**src/rtl/serial_subtractor_pkg.sv**
```systemverilog
// Shared types and the arithmetic reference for the bit-serial subtractor.
// The reference function is used by the embedded checks (SERIAL_SUBTRACTOR_ASSERT_EN).
package serial_subtractor_pkg;

  typedef enum logic [1:0] {
    IDLE = 2'd0,
    BUSY = 2'd1,
    DONE = 2'd2
  } state_e;

  localparam int unsigned REF_MAX_W = 64;

  // Returns {borrow, diff} in bits [w:0]; operands are masked down to w bits.
  function automatic logic [REF_MAX_W:0] ref_sub(
    input int unsigned          w,
    input logic [REF_MAX_W-1:0] a,
    input logic [REF_MAX_W-1:0] b
  );
    logic [REF_MAX_W-1:0] mask;
    logic [REF_MAX_W:0]   full;
    logic [REF_MAX_W:0]   res;
    if (w >= REF_MAX_W) begin
      mask = '1;
    end else begin
      mask = (64'd1 << w) - 64'd1;
    end
    full = {1'b0, a & mask} - {1'b0, b & mask};
    res  = {1'b0, full[REF_MAX_W-1:0] & mask} | ({64'd0, full[REF_MAX_W]} << w);
    return res;
  endfunction

endpackage

```
**src/rtl/serial_subtractor_full_subtractor.sv**
```systemverilog
// Single-bit full subtractor cell: d = x - y - bin, bout set when the bit borrows.
module full_subtractor (
  input  logic x,
  input  logic y,
  input  logic bin,
  output logic d,
  output logic bout
);

  assign d    = x ^ y ^ bin;
  assign bout = (~x & y) | (~(x ^ y) & bin);

endmodule

```
**src/rtl/serial_subtractor.sv**
```systemverilog
// Bit-serial unsigned subtractor: a - b, LSB first, one bit per clock, valid/ready on both sides.
// Define SERIAL_SUBTRACTOR_ASSERT_EN to compile in the embedded concurrent assertions.
module serial_subtractor
  import serial_subtractor_pkg::*;
#(
  parameter int WIDTH = 8
) (
  input  logic             clk,
  input  logic             rst_n,
  input  logic             in_valid,
  output logic             in_ready,
  input  logic [WIDTH-1:0] a,
  input  logic [WIDTH-1:0] b,
  output logic             out_valid,
  input  logic             out_ready,
  output logic [WIDTH-1:0] diff,
  output logic             borrow_out
);

  localparam int CNT_W = $clog2(WIDTH + 1);

  state_e             r_state;
  state_e             w_state_nxt;
  logic [WIDTH-1:0]   r_a_sr;
  logic [WIDTH-1:0]   r_b_sr;
  logic [WIDTH-1:0]   r_res;
  logic               r_borrow;
  logic [CNT_W-1:0]   r_cnt;
  logic               r_in_ready;
  logic               r_out_valid;
  logic               w_d;
  logic               w_bout;
  logic               w_last;

  full_subtractor u_cell (
    .x    (r_a_sr[0]),
    .y    (r_b_sr[0]),
    .bin  (r_borrow),
    .d    (w_d),
    .bout (w_bout)
  );

  assign w_last = (r_cnt == CNT_W'(WIDTH - 1));

  // Next-state logic; DONE never overlaps with a new accept.
  always_comb begin
    w_state_nxt = r_state;
    case (r_state)
      IDLE: begin
        if (in_valid) begin
          w_state_nxt = BUSY;
        end else begin
          w_state_nxt = IDLE;
        end
      end
      BUSY: begin
        if (w_last) begin
          w_state_nxt = DONE;
        end else begin
          w_state_nxt = BUSY;
        end
      end
      DONE: begin
        if (out_ready) begin
          w_state_nxt = IDLE;
        end else begin
          w_state_nxt = DONE;
        end
      end
      default: w_state_nxt = IDLE;
    endcase
  end

  // State register plus handshake flags registered from the next state.
  always_ff @(posedge clk or negedge rst_n) begin
    if (!rst_n) begin
      r_state     <= IDLE;
      r_in_ready  <= 1'b1;
      r_out_valid <= 1'b0;
    end else begin
      r_state     <= w_state_nxt;
      r_in_ready  <= (w_state_nxt == IDLE);
      r_out_valid <= (w_state_nxt == DONE);
    end
  end

  // Operand shift registers, result register, borrow flop and bit counter.
  always_ff @(posedge clk or negedge rst_n) begin
    if (!rst_n) begin
      r_a_sr   <= '0;
      r_b_sr   <= '0;
      r_res    <= '0;
      r_borrow <= 1'b0;
      r_cnt    <= '0;
    end else begin
      case (r_state)
        IDLE: begin
          if (in_valid) begin
            r_a_sr   <= a;
            r_b_sr   <= b;
            r_borrow <= 1'b0;
            r_cnt    <= '0;
          end
        end
        BUSY: begin
          r_a_sr   <= {1'b0, r_a_sr[WIDTH-1:1]};
          r_b_sr   <= {1'b0, r_b_sr[WIDTH-1:1]};
          r_res    <= {w_d, r_res[WIDTH-1:1]};
          r_borrow <= w_bout;
          r_cnt    <= r_cnt + CNT_W'(1);
        end
        DONE: begin
          r_cnt <= r_cnt;
        end
        default: begin
          r_cnt <= '0;
        end
      endcase
    end
  end

  assign in_ready   = r_in_ready;
  assign out_valid  = r_out_valid;
  assign diff       = r_res;
  assign borrow_out = r_borrow;

`ifdef SERIAL_SUBTRACTOR_ASSERT_EN
  logic [WIDTH-1:0]     r_chk_a;
  logic [WIDTH-1:0]     r_chk_b;
  logic [CNT_W-1:0]     r_chk_busy;
  logic [REF_MAX_W:0]   w_chk_ref;

  // Shadow copy of the accepted operands and a count of BUSY cycles.
  always_ff @(posedge clk or negedge rst_n) begin
    if (!rst_n) begin
      r_chk_a    <= '0;
      r_chk_b    <= '0;
      r_chk_busy <= '0;
    end else if (in_valid && in_ready) begin
      r_chk_a    <= a;
      r_chk_b    <= b;
      r_chk_busy <= '0;
    end else if (r_state == BUSY) begin
      r_chk_busy <= r_chk_busy + CNT_W'(1);
    end else begin
      r_chk_busy <= r_chk_busy;
    end
  end

  // Reference result for the operands currently in flight.
  always_comb begin
    w_chk_ref = ref_sub(WIDTH, REF_MAX_W'(r_chk_a), REF_MAX_W'(r_chk_b));
  end

  a_excl: assert property (@(posedge clk) disable iff (!rst_n)
    !(in_ready && out_valid))
    else $error("serial_subtractor: in_ready and out_valid both high at %0t", $time);

  a_stable: assert property (@(posedge clk) disable iff (!rst_n)
    (out_valid && !out_ready) |=> (out_valid && $stable(diff) && $stable(borrow_out)))
    else $error("serial_subtractor: result changed while stalled at %0t", $time);

  a_busy_max: assert property (@(posedge clk) disable iff (!rst_n)
    (r_state == BUSY) |-> (r_chk_busy < CNT_W'(WIDTH)))
    else $error("serial_subtractor: BUSY overran at %0t", $time);

  a_busy_len: assert property (@(posedge clk) disable iff (!rst_n)
    (r_state == DONE && $past(r_state) == BUSY) |-> (r_chk_busy == CNT_W'(WIDTH)))
    else $error("serial_subtractor: BUSY length wrong at %0t", $time);

  a_result: assert property (@(posedge clk) disable iff (!rst_n)
    $rose(out_valid) |-> ({borrow_out, diff} == w_chk_ref[WIDTH:0]))
    else $error("serial_subtractor: wrong result at %0t", $time);
`endif

endmodule

```
**config.mk**
```make
export PLATFORM = asap7
export DESIGN_NAME = serial_subtractor
export DESIGN_NICKNAME = d
export VERILOG_FILES = /design/src/rtl/serial_subtractor_pkg.sv /design/src/rtl/serial_subtractor_full_subtractor.sv /design/src/rtl/serial_subtractor.sv
export SDC_FILE = /design/constraint.sdc
export NUM_CORES = 1
export LEC_CHECK = 0
export BUFFER_PORTS_ARGS = -buffer_cell BUFx4_ASAP7_75t_R
export CORE_UTILIZATION = 60
export CORNER = WC
export CTS_CLUSTER_DIAMETER = 25
export DETAILED_ROUTE_END_ITERATION = 10
export PLACE_DENSITY_LB_ADDON = 0.1
export SLEW_MARGIN = 40
export SYNTH_ARGS = -nofsm -noshare
export SYNTH_HDL_FRONTEND = slang
export SYNTH_HIERARCHICAL = 1
export SYNTH_MINIMUM_KEEP_SIZE = 0
export SYNTH_SLANG_ARGS = --single-unit
```
**constraint.sdc**
```tcl
# times in ps, capacitances in fF
create_clock -name clk -period 843 [get_ports clk]
set_clock_uncertainty 10 [all_clocks]
set_input_delay 84.3 -clock clk [delete_from_list [all_inputs] [get_ports clk]]
set_output_delay 84.3 -clock clk [all_outputs]
set_load 3 [all_outputs]
```
### Yosys cells after proc, flatten, opt, wreduce, memory -nomap -nowiden

Index checks and enable logic that the tools add are counted.

| word-level totals | value |
|---|---|
| word-level logic and storage cells | 39 |
| output and inout bits | 11 |
| bits of input ports | 20 |
| register bits | 33 |

| operators by class | value |
|---|---|
| bitwise operators | 8 |
| add/subtract/negate cells | 1 |
| equality and inequality tests | 5 |
| mux-type cells | 12 |
| reductions and logical operators | 5 |

Operators by type and width:

| cell | count |
|---|---|
| one-hot mux 8 bit (2 select lines) | 2 |
| 2-to-1 mux 8 bit | 2 |
| one-hot mux 4 bit (3 select lines) | 1 |
| one-hot mux 2 bit (3 select lines) | 1 |
| adder 4 x 1 -> 4 bit (second input constant) | 1 |
| equality test 2 bit (second input constant) | 2 |
| equality test 4 x 3 -> 1 bit (second input constant) | 1 |
| logical NOT 2 bit | 2 |
| 2-to-1 mux 2 bit | 2 |
| 2-to-1 mux 4 bit | 1 |
| AND reduction 2 bit | 2 |
| inverter 1 bit | 3 |
| bitwise AND 1 bit | 2 |
| equality test 2 x 1 -> 1 bit (second input constant) | 1 |
| 2-to-1 mux 1 bit | 2 |
| != test 2 bit (second input constant) | 1 |
| one-hot mux 1 bit (2 select lines) | 1 |
| nonzero test 2 bit | 1 |
| bitwise XOR 1 bit | 2 |
| bitwise OR 1 bit | 1 |

### Longest topological paths before layout

Gate-level depths: netlist of the first run.

| depth | value |
|---|---|
| depth after elaboration | 5 |
| gate-level depth with buffers | 6 |
| mapped depth without buffers | 5 |

### Modules after synthesis

Netlist of the first run, hierarchy kept.

Modules (own cells, without submodules):

| module | times used | cells an instance | area an instance (um2) | sequential area each (um2) |
|---|---|---|---|---|
| serial_subtractor | 1 | 163 | 23.897 | 12.131 |
| full_subtractor | 1 | 3 | 0.350 | 0.000 |

### Worst setup path after synthesis of the first run

No wires, ideal clock.

| timing | value |
|---|---|
| path kind | register to register |
| start | register r_state[0] |
| end | register r_a_sr[0] |
| period minus slack after synthesis | 347.5 ps |
| setup time | 37.1 ps |
| path slack | 495.5 ps |
| required time | 795.9 ps |
| cell stages (with the launch flop) | 6 |
| data arrival time | 300.3 ps |
| path buffers | 2 |
| cell sequence | DFFASRHQNx1 -> BUFx12f -> BUFx2 -> OR3x1 -> OA211x2 -> AOI21x1 |

| between the ends | value |
|---|---|
| longest elaborated chain between the ends | 3 |
| elaborated cells between the ends (all ways) | 6 |
| those cells by class | eq/ne: 2; mux: 1; reduce/logical: 3 |

Ends and longest elaborated chain:

| element | RTL line | RTL |
|---|---|---|
| start: declaration | serial_subtractor.sv:22 | `state_e r_state;` |
| start signal: assignment | serial_subtractor.sv:81 | `r_state <= w_state_nxt;` |
| equality test 2 x 1 -> 1 bit or logical NOT 2 bit (tied branches) | serial_subtractor.sv:96 | `case (r_state)` |
| nonzero test 2 bit (no source line) or != test 2 bit (tied branches) | n/a |  |
| AND reduction 2 bit (no source line) | n/a |  |
| end signal: assignment | serial_subtractor.sv:106 | `r_a_sr <= {1'b0, r_a_sr[WIDTH-1:1]};` |
| end: declaration | serial_subtractor.sv:24 | `logic [WIDTH-1:0] r_a_sr;` |

Several ways; a longest one is shown, not always the timed one.
A chain may end at the register's enable or synchronous reset.

### Worst setup path after layout of the first run

| timing | value |
|---|---|
| start | register r_state[0] |
| end | register r_a_sr[5] |

The elaborated chain is that of the path after synthesis.

==> results.md, run 1 <==
* Syn_area_per_cell at 0.1461 µm²
* Die Area at 69.82 µm²
* Die Span X at 8.356 µm
* IO Pins at 31
* Post-synthesis sequential element count at 32
* Tcrit/Tclk final at 59.44%
* ANT cells at 0
* Crit path launch type: flop
* Reg2reg setup slack at 342 ps
* Die H at 8.356 µm
* First-pass GRT wire length at 730 µm
* Port bufs at 30
* Post-synth top area share at about half
* R2r startpoint: r_state[0]
* Clock tree buffer depth at 2
* M3 WL at 217 µm
* WL/cell at 1.630 µm
* Tot GR Track Use at 8.476%
* CP max-delay cell: DFFASRHQNx1
* Utilization after layout at 75.14%
* Antenna-violating nets left at 0
* Synth Flop Type: DFFASRHQNx1
* VDD IR max at 2585 µV
* Critical path type: reg -> reg
* CTS H-tree depth at 2
* Sinks on Clock Net at 32
* Core Footprint at 39.23 µm²
* Crit path capture type: flop
* Worst Hold Class: in -> async
* Max Cap Violations at 0
* Worst r2r dst: r_a_sr[5]
* Rows at 23
* Fin crit period at roughly 500 ps
* Hold Vio Cnt, Final at 0
* Yosys cell types at 23
* Largest net degree at the start of global routing at 33
* Number of global-route vias before repair at 1609
* Max Clock Freq at 1996 MHz
* Hold_buf cts at 0
* Starting DRT DRC Count at 43
* Topmost layer with routed signal wires: M5
* Pwr/cell area at 6892 nW/µm²
* Worst-skew pair later-pin latency at ~74 ps
* Setup TNS at 0 ps
* Initial Utilization at 61.80%
* CP Max Fanout at 21
* Post-CTS Resized at 0
* Most frequent cells after synthesis: DFFASRHQNx1, INVx1, OR3x1
* Root Driver: BUFx2
* Worst-margin pin slew at 175.7 ps
* Status: finished clean
* Yosys warns at 33
* Share of cells above drive strength 1 at 33.48%
* TritonCTS Buffers at 5
* Vias at 1665
* Most common cell in the synthesized netlist: DFFASRHQNx1
* GPL Wtd Cong at between 0.4 and 0.5
* Fin. max-slew vios at 0
* M2 WL at 157 µm
* Grt ovf at 0
* Clock slew at reported path FFs at 45 ps
* Register area share after synthesis at 50.03%
* Dominant cell type by area after synthesis: DFFASRHQNx1
* Final nets at 244
* Dpl hpwl at 311.9 µm
* Mapped Area at 24.25 µm²
* 1st-pass router iterations at 4
* Final setup violation count at 0
* Worst Path Arrival at approximately 530 ps
* DRT Wirelength at 440 µm
* Leak at around 250 nW
* Via-to-Cell Ratio at ~6.2
* CTS tree: done
* RSZ-0062 raised after global routing: false
* Postcts setup bufs at 0
* Asr flop ratio synth at 100.0%
* R2r worst-path depth at 5
* Rel. slew slack at 45.10%
* Residual DRC at 0
* Cells along the critical path: BUFx2 > INVx6 > AND2x2 > OA211x2 > AOI21x1
* M4 wire length at 42 µm
* Synthesized instance count at around 170
* Synth top area cells: DFFASRHQNx1, OR3x1, AOI21x1
* Layout overhead on the synthesized area at 21.59%
* Crit path required time at between 800 and 900 ps
* Slowest Stage Delay on Critical Path at 165 ps
how the worst max path moves through the flow:
stage | endpoint | slack [ps] | cells after the start | start
CTS | r_b_sr[4] | 343 | 5 | r_state[0]
finish | r_a_sr[5] | 342 | 5 | r_state[0]
global placement | r_cnt[3] | 354 | 5 | r_state[0]
detailed placement | r_cnt[3] | 348 | 5 | r_state[0]
global route | r_b_sr[2] | 323 | 5 | r_state[0]
floorplan | r_a_sr[0] | 496 | 5 | r_state[0]
through the flow:
step           instance area (µm²)  power (mW)  setup WS [ps]  instances  hold WS, ps
6_report                     29.48      0.2032          341.9        270        12.42
4_1_cts                      29.48      0.2036          343.2        270        11.92
3_3_place_gp                 28.78      0.1811          354.0        262        72.60
3_5_place_dp                 28.80      0.1830          348.1        262        73.95
5_1_grt                      29.48      0.2104          322.7        270        7.865
2_1_floorplan                25.60      0.1697          495.5        197        31.46
routing by layer:
layer | up-vias | track usage [%]
M1 | 630 | -
M3 | 98 | 16.55
M5 | 0 | 4.193
M2 | 915 | 17.89
M4 | 22 | 3.388
M7 | - | 0
M6 | 0 | 0
layout make-up:
| class | instances | area [µm²] |
|---|---|---|
| clock buffer | 8 | 0.6853 |
| tie | 32 | 1.400 |
| fill | 210 | 9.754 |
| multi-input combinational | 88 | 9.185 |
| timing repair buffer | 31 | 3.135 |
| inverter | 33 | 1.604 |
| tap | 46 | 1.341 |
| sequential | 32 | 12.13 |
critical path: cells and delay by family, from the launching register on:
kind | cells | cell delay [ps]
flops | 1 | 165
buf+inv | 2 | 125
compound gates | 2 | 91
simple gates | 1 | 71
cell usage in the layout, fill, tap and decap left out:
cell	n
OR3x1	21
BUFx4	30
TIEHIx1	32
AO32x1	1
INVx6	1
OA211x2	15
NOR2x1	3
DFFASRHQNx1	32
BUFx2	8
INVx3	3
OAI21x1	4
AND2x2	3
OA21x2	11
BUFx8	1
AOI21x1	15
INVx1	29
OR2x2	2
AO21x1	4
FAx1	1
AO21x2	1
NAND2x1	1
AND3x1	2
AO22x1	4
power breakdown:
part | switching [mW] | leakage [nW] | internal, mW
clock network | 0.0110 | 9.90 | 0.00961
logic | 0.0518 | 168 | 0.0575
registers | 0.0127 | 77.1 | 0.0603
cell families (layout without fill, tap and decap cells):
kind of cell	Yosys count	after routing	share of synthesized area, %
other	1	32	0.1804
AND/OR/NAND/NOR	32	32	11.55
adder cells (fa/ha/maj)	1	1	0.8419
flip-flops	32	32	50.03
AO/OA/AOI/OAI	55	55	25.44
buffers and inverters	45	72	11.97
state kept, by name (all words and copies together), names as in the netlist:
signal      count
r_b_sr          8
in_ready        1
r_state         1
borrow_out      1
r_cnt           4
out_valid       1
diff            8
r_a_sr          8
Note: power is estimated with default switching activity, not from simulation.
==> inputs of run 2 (changes only) <==
--- a/config.mk
+++ b/config.mk
@@ -6,7 +6,7 @@
 export NUM_CORES = 1
 export LEC_CHECK = 0
 export BUFFER_PORTS_ARGS = -buffer_cell BUFx4_ASAP7_75t_R
-export CORE_UTILIZATION = 60
+export CORE_UTILIZATION = 56
 export CORNER = WC
 export CTS_CLUSTER_DIAMETER = 25
 export DETAILED_ROUTE_END_ITERATION = 10
==> constraint.sdc (replaced) <==
# times in ps, capacitances in fF
create_clock -name clk -period 510 [get_ports clk]
set_clock_uncertainty 10 [all_clocks]
set_input_delay 51 -clock clk [delete_from_list [all_inputs] [get_ports clk]]
set_output_delay 51 -clock clk [all_outputs]
set_load 3 [all_outputs]
==> run 2 against run 1 <==
  * Final area grew 1.1%
  * Global-route usage decreased by 0.71 points
  * Sequential power increased by 63%
  * Count of clock-buffer cells in the layout unchanged
  * Sequential share of layout area is 0.46 points lower
  * Utilization shrank 4.7 points
  * Critical path type is now reg -> out
==> results.md, run 2 (synthesis results as in run 1) <==
* TritonCTS Buffers at 5 (unchanged)
* Cells along the critical path: INVx3 > BUFx4 (was BUFx2 > INVx6 > AND2x2 > OA211x2 > AOI21x1)
* First-pass GRT wire length at 737 µm (was 730 µm)
* Critical path type: reg -> out (was reg -> reg)
* Postcts setup bufs at 0 (unchanged)
* Slowest Stage Delay on Critical Path at 147 ps (was 165 ps)
* Most frequent cells in the layout: DFFASRHQNx1, TIEHIx1, BUFx4 (unchanged)
* Max Cap Violations at 0 (unchanged)
* Min-Delay Endpoint: in_ready
* Worst-margin pin slew at 129.4 ps (was 175.7 ps)
* IO Pins at 31 (unchanged)
* ANT cells at 0 (unchanged)
* CP Max Fanout at 25 (was 21)
* Hold path depth at 3
* Post-CTS Resized at 0 (unchanged)
* Die Area at 73.62 µm² (was 69.82 µm²)
* Sinks on Clock Net at 32 (unchanged)
* WL/cell at 1.612 µm (was 1.630 µm)
* Fin crit period at 426.0 ps
* Clk network pwr share at 10.2% (was 10.1%)
* CP max-delay cell: DFFASRHQNx1 (unchanged)
* Hold_buf cts at 1 (was 0)
* Grt peak-use layer: M2 (unchanged)
* Max Clock Freq at 2347 MHz
* Vias at 1704 (was 1665)
* Dpl cell area at 28.99 µm² (was 28.80 µm²)
* Antenna-violating nets left at 0 (unchanged)
* Grt ovf at 0 (unchanged)
* Root Driver: BUFx2 (unchanged)
* CTS tree: done (unchanged)
* Post-route cell area at 29.82 µm² (was 29.48 µm²)
* Starting DRT DRC Count at 44 (was 43)
* CTS H-tree depth at 2 (unchanged)
* R2r startpoint: out_valid (was r_state[0])
* Worst setup margin at 83.99 ps (was 341.9 ps)
* Worst Hold Class: in -> reg (was in -> async)
* Final nets at 248 (was 244)
* Crit path launch type: flop (unchanged)
* Crit path capture type: output port (was flop)
* Setup TNS at 0 ps (unchanged)
* Min-delay src: out_ready
* GRT M4 Usage at 2.468% (was 3.388%)
* Fin. max-slew vios at 0 (unchanged)
* Core Footprint at 42.34 µm² (was 39.23 µm²)
* Via-to-Cell Ratio at 6.174 (was 6.167)
* Pwr/cell area at 11280 nW/µm² (was 6892 nW/µm²)
* Number of global-route vias before repair at 1614 (was 1609)
* GRT M2 Usage at 16.60% (was 17.89%)
* Flop pwr share at 35.5% (was 36.0%)
* Multi-input gate area at 9.171 µm² (was 9.185 µm²)
* Dpl hpwl at 310.8 µm (was 311.9 µm)
* GPL Wtd Cong at 0.5078 (was 0.4955)
* Residual DRC at 0 (unchanged)
* Status: finished clean (unchanged)
* 1st-pass router iterations at 2 (was 4)
* Reg area at 12.13 µm² (unchanged)
* Port bufs at 30 (unchanged)
* Initial Utilization at 57.27% (was 61.80%)
* Tot GR Track Use at 7.768% (was 8.476%)
* RSZ-0062 raised after global routing: false (unchanged)
* Clock slew at reported path FFs at 45 ps (about the same)
* DRT Wirelength at 445 µm (was 440 µm)
* Dpl ws at 110.7 ps (was 348.1 ps)
* Worst r2r dst: r_b_sr[2] (was r_a_sr[5])
* Rel. slew slack at 59.58% (was 45.10%)
* R2r worst-path depth at 4 (was 5)
* Die Span X at 8.580 µm (was 8.356 µm)
* Rows at 24 (was 23)
* M3 GRT Util at 15.40% (was 16.55%)
* Layout overhead on the synthesized area at 22.97% (was 21.59%)
* Die H at 8.580 µm (was 8.356 µm)
* Share of cells above drive strength 1 at 34.21% (was 33.48%)
* VDD IR max at 2409 µV (was 2585 µV)
* Reg2reg setup slack at 101 ps (was 342 ps)
* Internal power at 211.6 µW (was 127.5 µW)
* Clock tree buffer depth at 2 (unchanged)
* Tcrit/Tclk final at 83.53%
* Worst Path Arrival at 365 ps (was 533 ps)
* Fillers at 228 (was 210)
* P_sw at 124.6 µW (was 75.45 µW)
* Comb power frac at 54.3% (was 53.9%)
* Leak at 259.2 nW (was 254.9 nW)
* Worst-skew pair later-pin latency at 74 ps (about the same)
* Hold Vio Cnt, Final at 0 (unchanged)
* Final setup violation count at 0 (unchanged)
* Crit path required time at 449 ps (was 875 ps)
* Largest net degree at the start of global routing at 33 (unchanged)
* Switching portion of total power at 37.03% (was 37.13%)
run 2: cell types whose count changed in the layout (fill, tap and decap cells not counted), sizes merged:
| cell | change |
|---|---|
| BUF | +4 |
run 2: how the worst max path moves through the flow:
stage | from | endpoint | cells past startpoint
2_1_floorplan | r_state[0] | r_a_sr[0] | 5
3_3_place_gp | out_valid | r_a_sr[2] | 4
3_5_place_dp | out_valid | r_a_sr[1] | 4
4_1_cts | out_valid | out_valid | 2
5_1_grt | out_valid | out_valid | 2
6_report | out_valid | out_valid | 2
run 2: critical path: cells and delay by family, from the launching register on:
family / cells / cell delay [ps]
buf+inv: 2 / 140
flops: 1 / 147
run 2: power by group through the flow:
stage	logic, mW	registers, mW	clock network (mW)
6_report	0.183	0.119	0.0344
3_3_place_gp	0.180	0.120	0
2_1_floorplan	0.164	0.116	0
5_1_grt	0.192	0.121	0.0366
3_5_place_dp	0.182	0.121	0
4_1_cts	0.183	0.119	0.0350
run 2: layer usage:
layer	part of all wire [%]	wire length, µm	vias up
M7	0	0	-
M6	0	0	0
M1	-	-	638
M2	38	168	958
M5	4.0	18	0
M3	52	230	84
M4	6.1	27	24
run 2: final cells by class:
class	instances	area share [%]
inverters	33	5.379
repair buffers	35	11.49
well taps	48	4.694
clock buffers	8	2.298
flip-flops and latches	32	40.68
multi-input cells	88	30.76
tie cells	32	4.694
run 2: through the flow:
step	power [mW]	instances	util [%]	hold WS, ps
2_1_floorplan	0.2804	197	-	-1.842
3_3_place_gp	0.3006	266	68.46	71.91
3_5_place_dp	0.3032	266	68.46	72.20
4_1_cts	0.3375	275	70.25	1.243
5_1_grt	0.3495	276	70.42	0.8788
6_report	0.3364	276	70.42	7.232
==> inputs of run 3 (changes only) <==
==> constraint.sdc (replaced) <==
# times in ps, capacitances in fF
create_clock -name clk -period 440 [get_ports clk]
set_clock_uncertainty 10 [all_clocks]
set_input_delay 44 -clock clk [delete_from_list [all_inputs] [get_ports clk]]
set_output_delay 44 -clock clk [all_outputs]
set_load 3 [all_outputs]
==> run 3 against run 2 <==
  * Power up 17%
  * First-iteration DRC count fell by 61%
  * Final cell count grew 1.4%
  * Sequential power grew 15%
  * Worst hold slack improved by 1.6 ps
  * Register-to-register slack got worse by 37 ps
  * Via count is 1.0% higher
  * Largest cell class unchanged
  * Highest routed layer unchanged
==> results.md, run 3 (synthesis results as in run 1) <==
* Slowest Stage Delay on Critical Path at 128 ps (was 147 ps)
* Worst Path Arrival at 335 ps (was 365 ps)
* Tcrit/Tclk final at just under 90%
* RSZ-0062 raised after global routing: false (unchanged)
* Fillers at 230 (was 228)
* Setup TNS at 0 ps (unchanged)
* R2r startpoint: r_state[0] (was out_valid)
* Vias at 1721 (was 1704)
* Worst Hold Class: in -> async (was in -> reg)
* TritonCTS Buffers at 5 (unchanged)
* Crit path required time at 386 ps (was 449 ps)
* Max Cap Violations at 0 (unchanged)
* Pwr/cell area at 13040 nW/µm² (was 11280 nW/µm²)
* M3 GRT Util at 16.24% (was 15.40%)
* GRT M4 Usage at 2.249% (was 2.468%)
* Most frequent cells in the layout: DFFASRHQNx1, TIEHIx1, BUFx4 (unchanged)
* Crit path capture type: output port (unchanged)
* Rows at 24 (unchanged)
* Critical path type: reg -> out (unchanged)
* Rel. slew slack at 52.11% (was 59.58%)
* GRT M2 Usage at 17.47% (was 16.60%)
* M2 WL at 161 µm (was 168 µm)
* Worst setup margin at 50.87 ps (was 83.99 ps)
* Status: finished clean (unchanged)
* Grt ovf at 0 (unchanged)
* Switching portion of total power at 37.24% (was 37.03%)
* Port bufs at 30 (unchanged)
* Worst Setup SP: out_valid (unchanged)
* Dpl hpwl at 317.6 µm (was 310.8 µm)
* WL/cell at 1.625 µm (was 1.612 µm)
* First-pass GRT wire length at 770 µm (was 737 µm)
* Flop pwr share at 34.9% (was 35.5%)
* Clock tree buffer depth at 2 (unchanged)
* Initial Utilization at 57.27% (unchanged)
* Fin. max-slew vios at 0 (unchanged)
* Crit path launch type: flop (unchanged)
* M4 wire length at 37 µm (was 27 µm)
* Leak at 265.3 nW (was 259.2 nW)
* CTS H-tree depth at 2 (unchanged)
* Internal power at 246.5 µW (was 211.6 µW)
* VDD IR max at 2679 µV (was 2409 µV)
* P_sw at 146.4 µW (was 124.6 µW)
* GPL Wtd Cong at 0.5028 (was 0.5078)
* Final cell count without fillers at 280 (was 276)
* DRT Wirelength at 455 µm (was 445 µm)
* Fin crit period at 389.1 ps
* Dpl ws at 71.60 ps (was 110.7 ps)
* CTS tree: done (unchanged)
* Die Area at 73.62 µm² (unchanged)
* Buf/Inv on CP at 2 (unchanged)
* Worst-margin pin slew at 153.2 ps (was 129.4 ps)
* CP Max Fanout at 25 (unchanged)
* Share of cells above drive strength 1 at 35.34% (was 34.21%)
* Hold Vio Cnt, Final at 0 (unchanged)
* Utilization after layout at 71.21% (was 70.42%)
* Antenna-violating nets left at 0 (unchanged)
* 1st-pass router iterations at 3 (was 2)
* Comb power frac at 55.0% (was 54.3%)
* Starting DRT DRC Count at 17 (was 44)
* Root Driver: BUFx2 (unchanged)
* Via-to-Cell Ratio at 6.146 (was 6.174)
* CP top delay family: buffers and inverters (was flip-flops)
* Sinks on Clock Net at 32 (unchanged)
* Grt peak-use layer: M2 (unchanged)
* IO Pins at 31 (unchanged)
* Core Footprint at 42.34 µm² (unchanged)
* M3 WL at 237 µm (was 230 µm)
* Post-CTS Resized at 0 (unchanged)
* Final setup violation count at 0 (unchanged)
* Worst-skew pair later-pin latency at 75 ps (was 74 ps)
* Cells along the critical path: INVx3 > BUFx4 (unchanged)
* CP max-delay cell: DFFASRHQNx1 (unchanged)
* Final nets at 252 (was 248)
* Residual DRC at 0 (unchanged)
* ANT cells at 0 (unchanged)
* Layout overhead on the synthesized area at 24.35% (was 22.97%)
* Placed insts at 267 (was 266)
* Clock slew at reported path FFs at 44 ps (was 45 ps)
* Clk network pwr share at 10.2% (about the same)
* Largest net degree at the start of global routing at 32 (was 33)
* Tot GR Track Use at 8.090% (was 7.768%)
* Die H at 8.580 µm (unchanged)
* Final Hold Slack at 8.867 ps (was 7.232 ps)
* Number of global-route vias before repair at 1671 (was 1614)
* Die Span X at 8.580 µm (unchanged)
* Max Clock Freq at 2570 MHz
[run 3: path summary, 6_finish.rpt]
kind / to / slack [ps] / depth (start not counted)
worst min-delay path: in_ready / 9 / 4
min in group clk: r_b_sr[1] / 19 / 4
worst max register to register: r_a_sr[1] / 64 / 4
worst max-delay path: out_valid / 51 / 2
max in group asynchronous: r_b_sr[4] / 294 / 5
worst min register to register: r_a_sr[6] / 72 / 1
[run 3: cell type report]
| cell class | instances | area (µm²) | area share, % |
|---|---|---|---|
| clock buffers | 8 | 0.6853 | 2.273 |
| inverters | 33 | 1.604 | 5.319 |
| tie cells | 32 | 1.400 | 4.642 |
| multi-input cells | 88 | 9.171 | 30.42 |
| flip-flops and latches | 32 | 12.13 | 40.23 |
| well taps | 48 | 1.400 | 4.642 |
| repair buffers | 39 | 3.762 | 12.48 |
[run 3: per-layer routing]
metal  vias to the layer above  part of all wire (%)
M7                           -                     0
M6                           0                     0
M5                           0                   4.2
M4                          23                   8.1
M3                         110                    52
M2                         942                    35
M1                         646                     -
[run 3: stage by stage]
| stage | power [mW] | instance area, µm² |
|---|---|---|
| 2_1_floorplan | 0.3250 | 25.60 |
| 3_3_place_gp | 0.3496 | 29.09 |
| 3_5_place_dp | 0.3541 | 29.09 |
| 4_1_cts | 0.3938 | 30.06 |
| 5_1_grt | 0.4079 | 30.15 |
| 6_report | 0.3932 | 30.15 |
[run 3: worst min-delay path, delay by kind of cell]
| family | cells | cell delay, ps |
|---|---|---|
| buffers and inverters | 4 | 98 |
[run 3: repair_timing]
action,CTS,global route
setup buffers,0,0
hold buffers,4,1
hold endpoints to repair,32,1
[run 3: power groups by stage]
stage	logic (mW)	registers, mW	clock network (mW)
final	0.216	0.137	0.0400
after global routing	0.227	0.139	0.0422
after CTS	0.216	0.137	0.0402
after detailed placement	0.215	0.139	0
after global placement	0.211	0.138	0
after floorplan	0.190	0.135	0
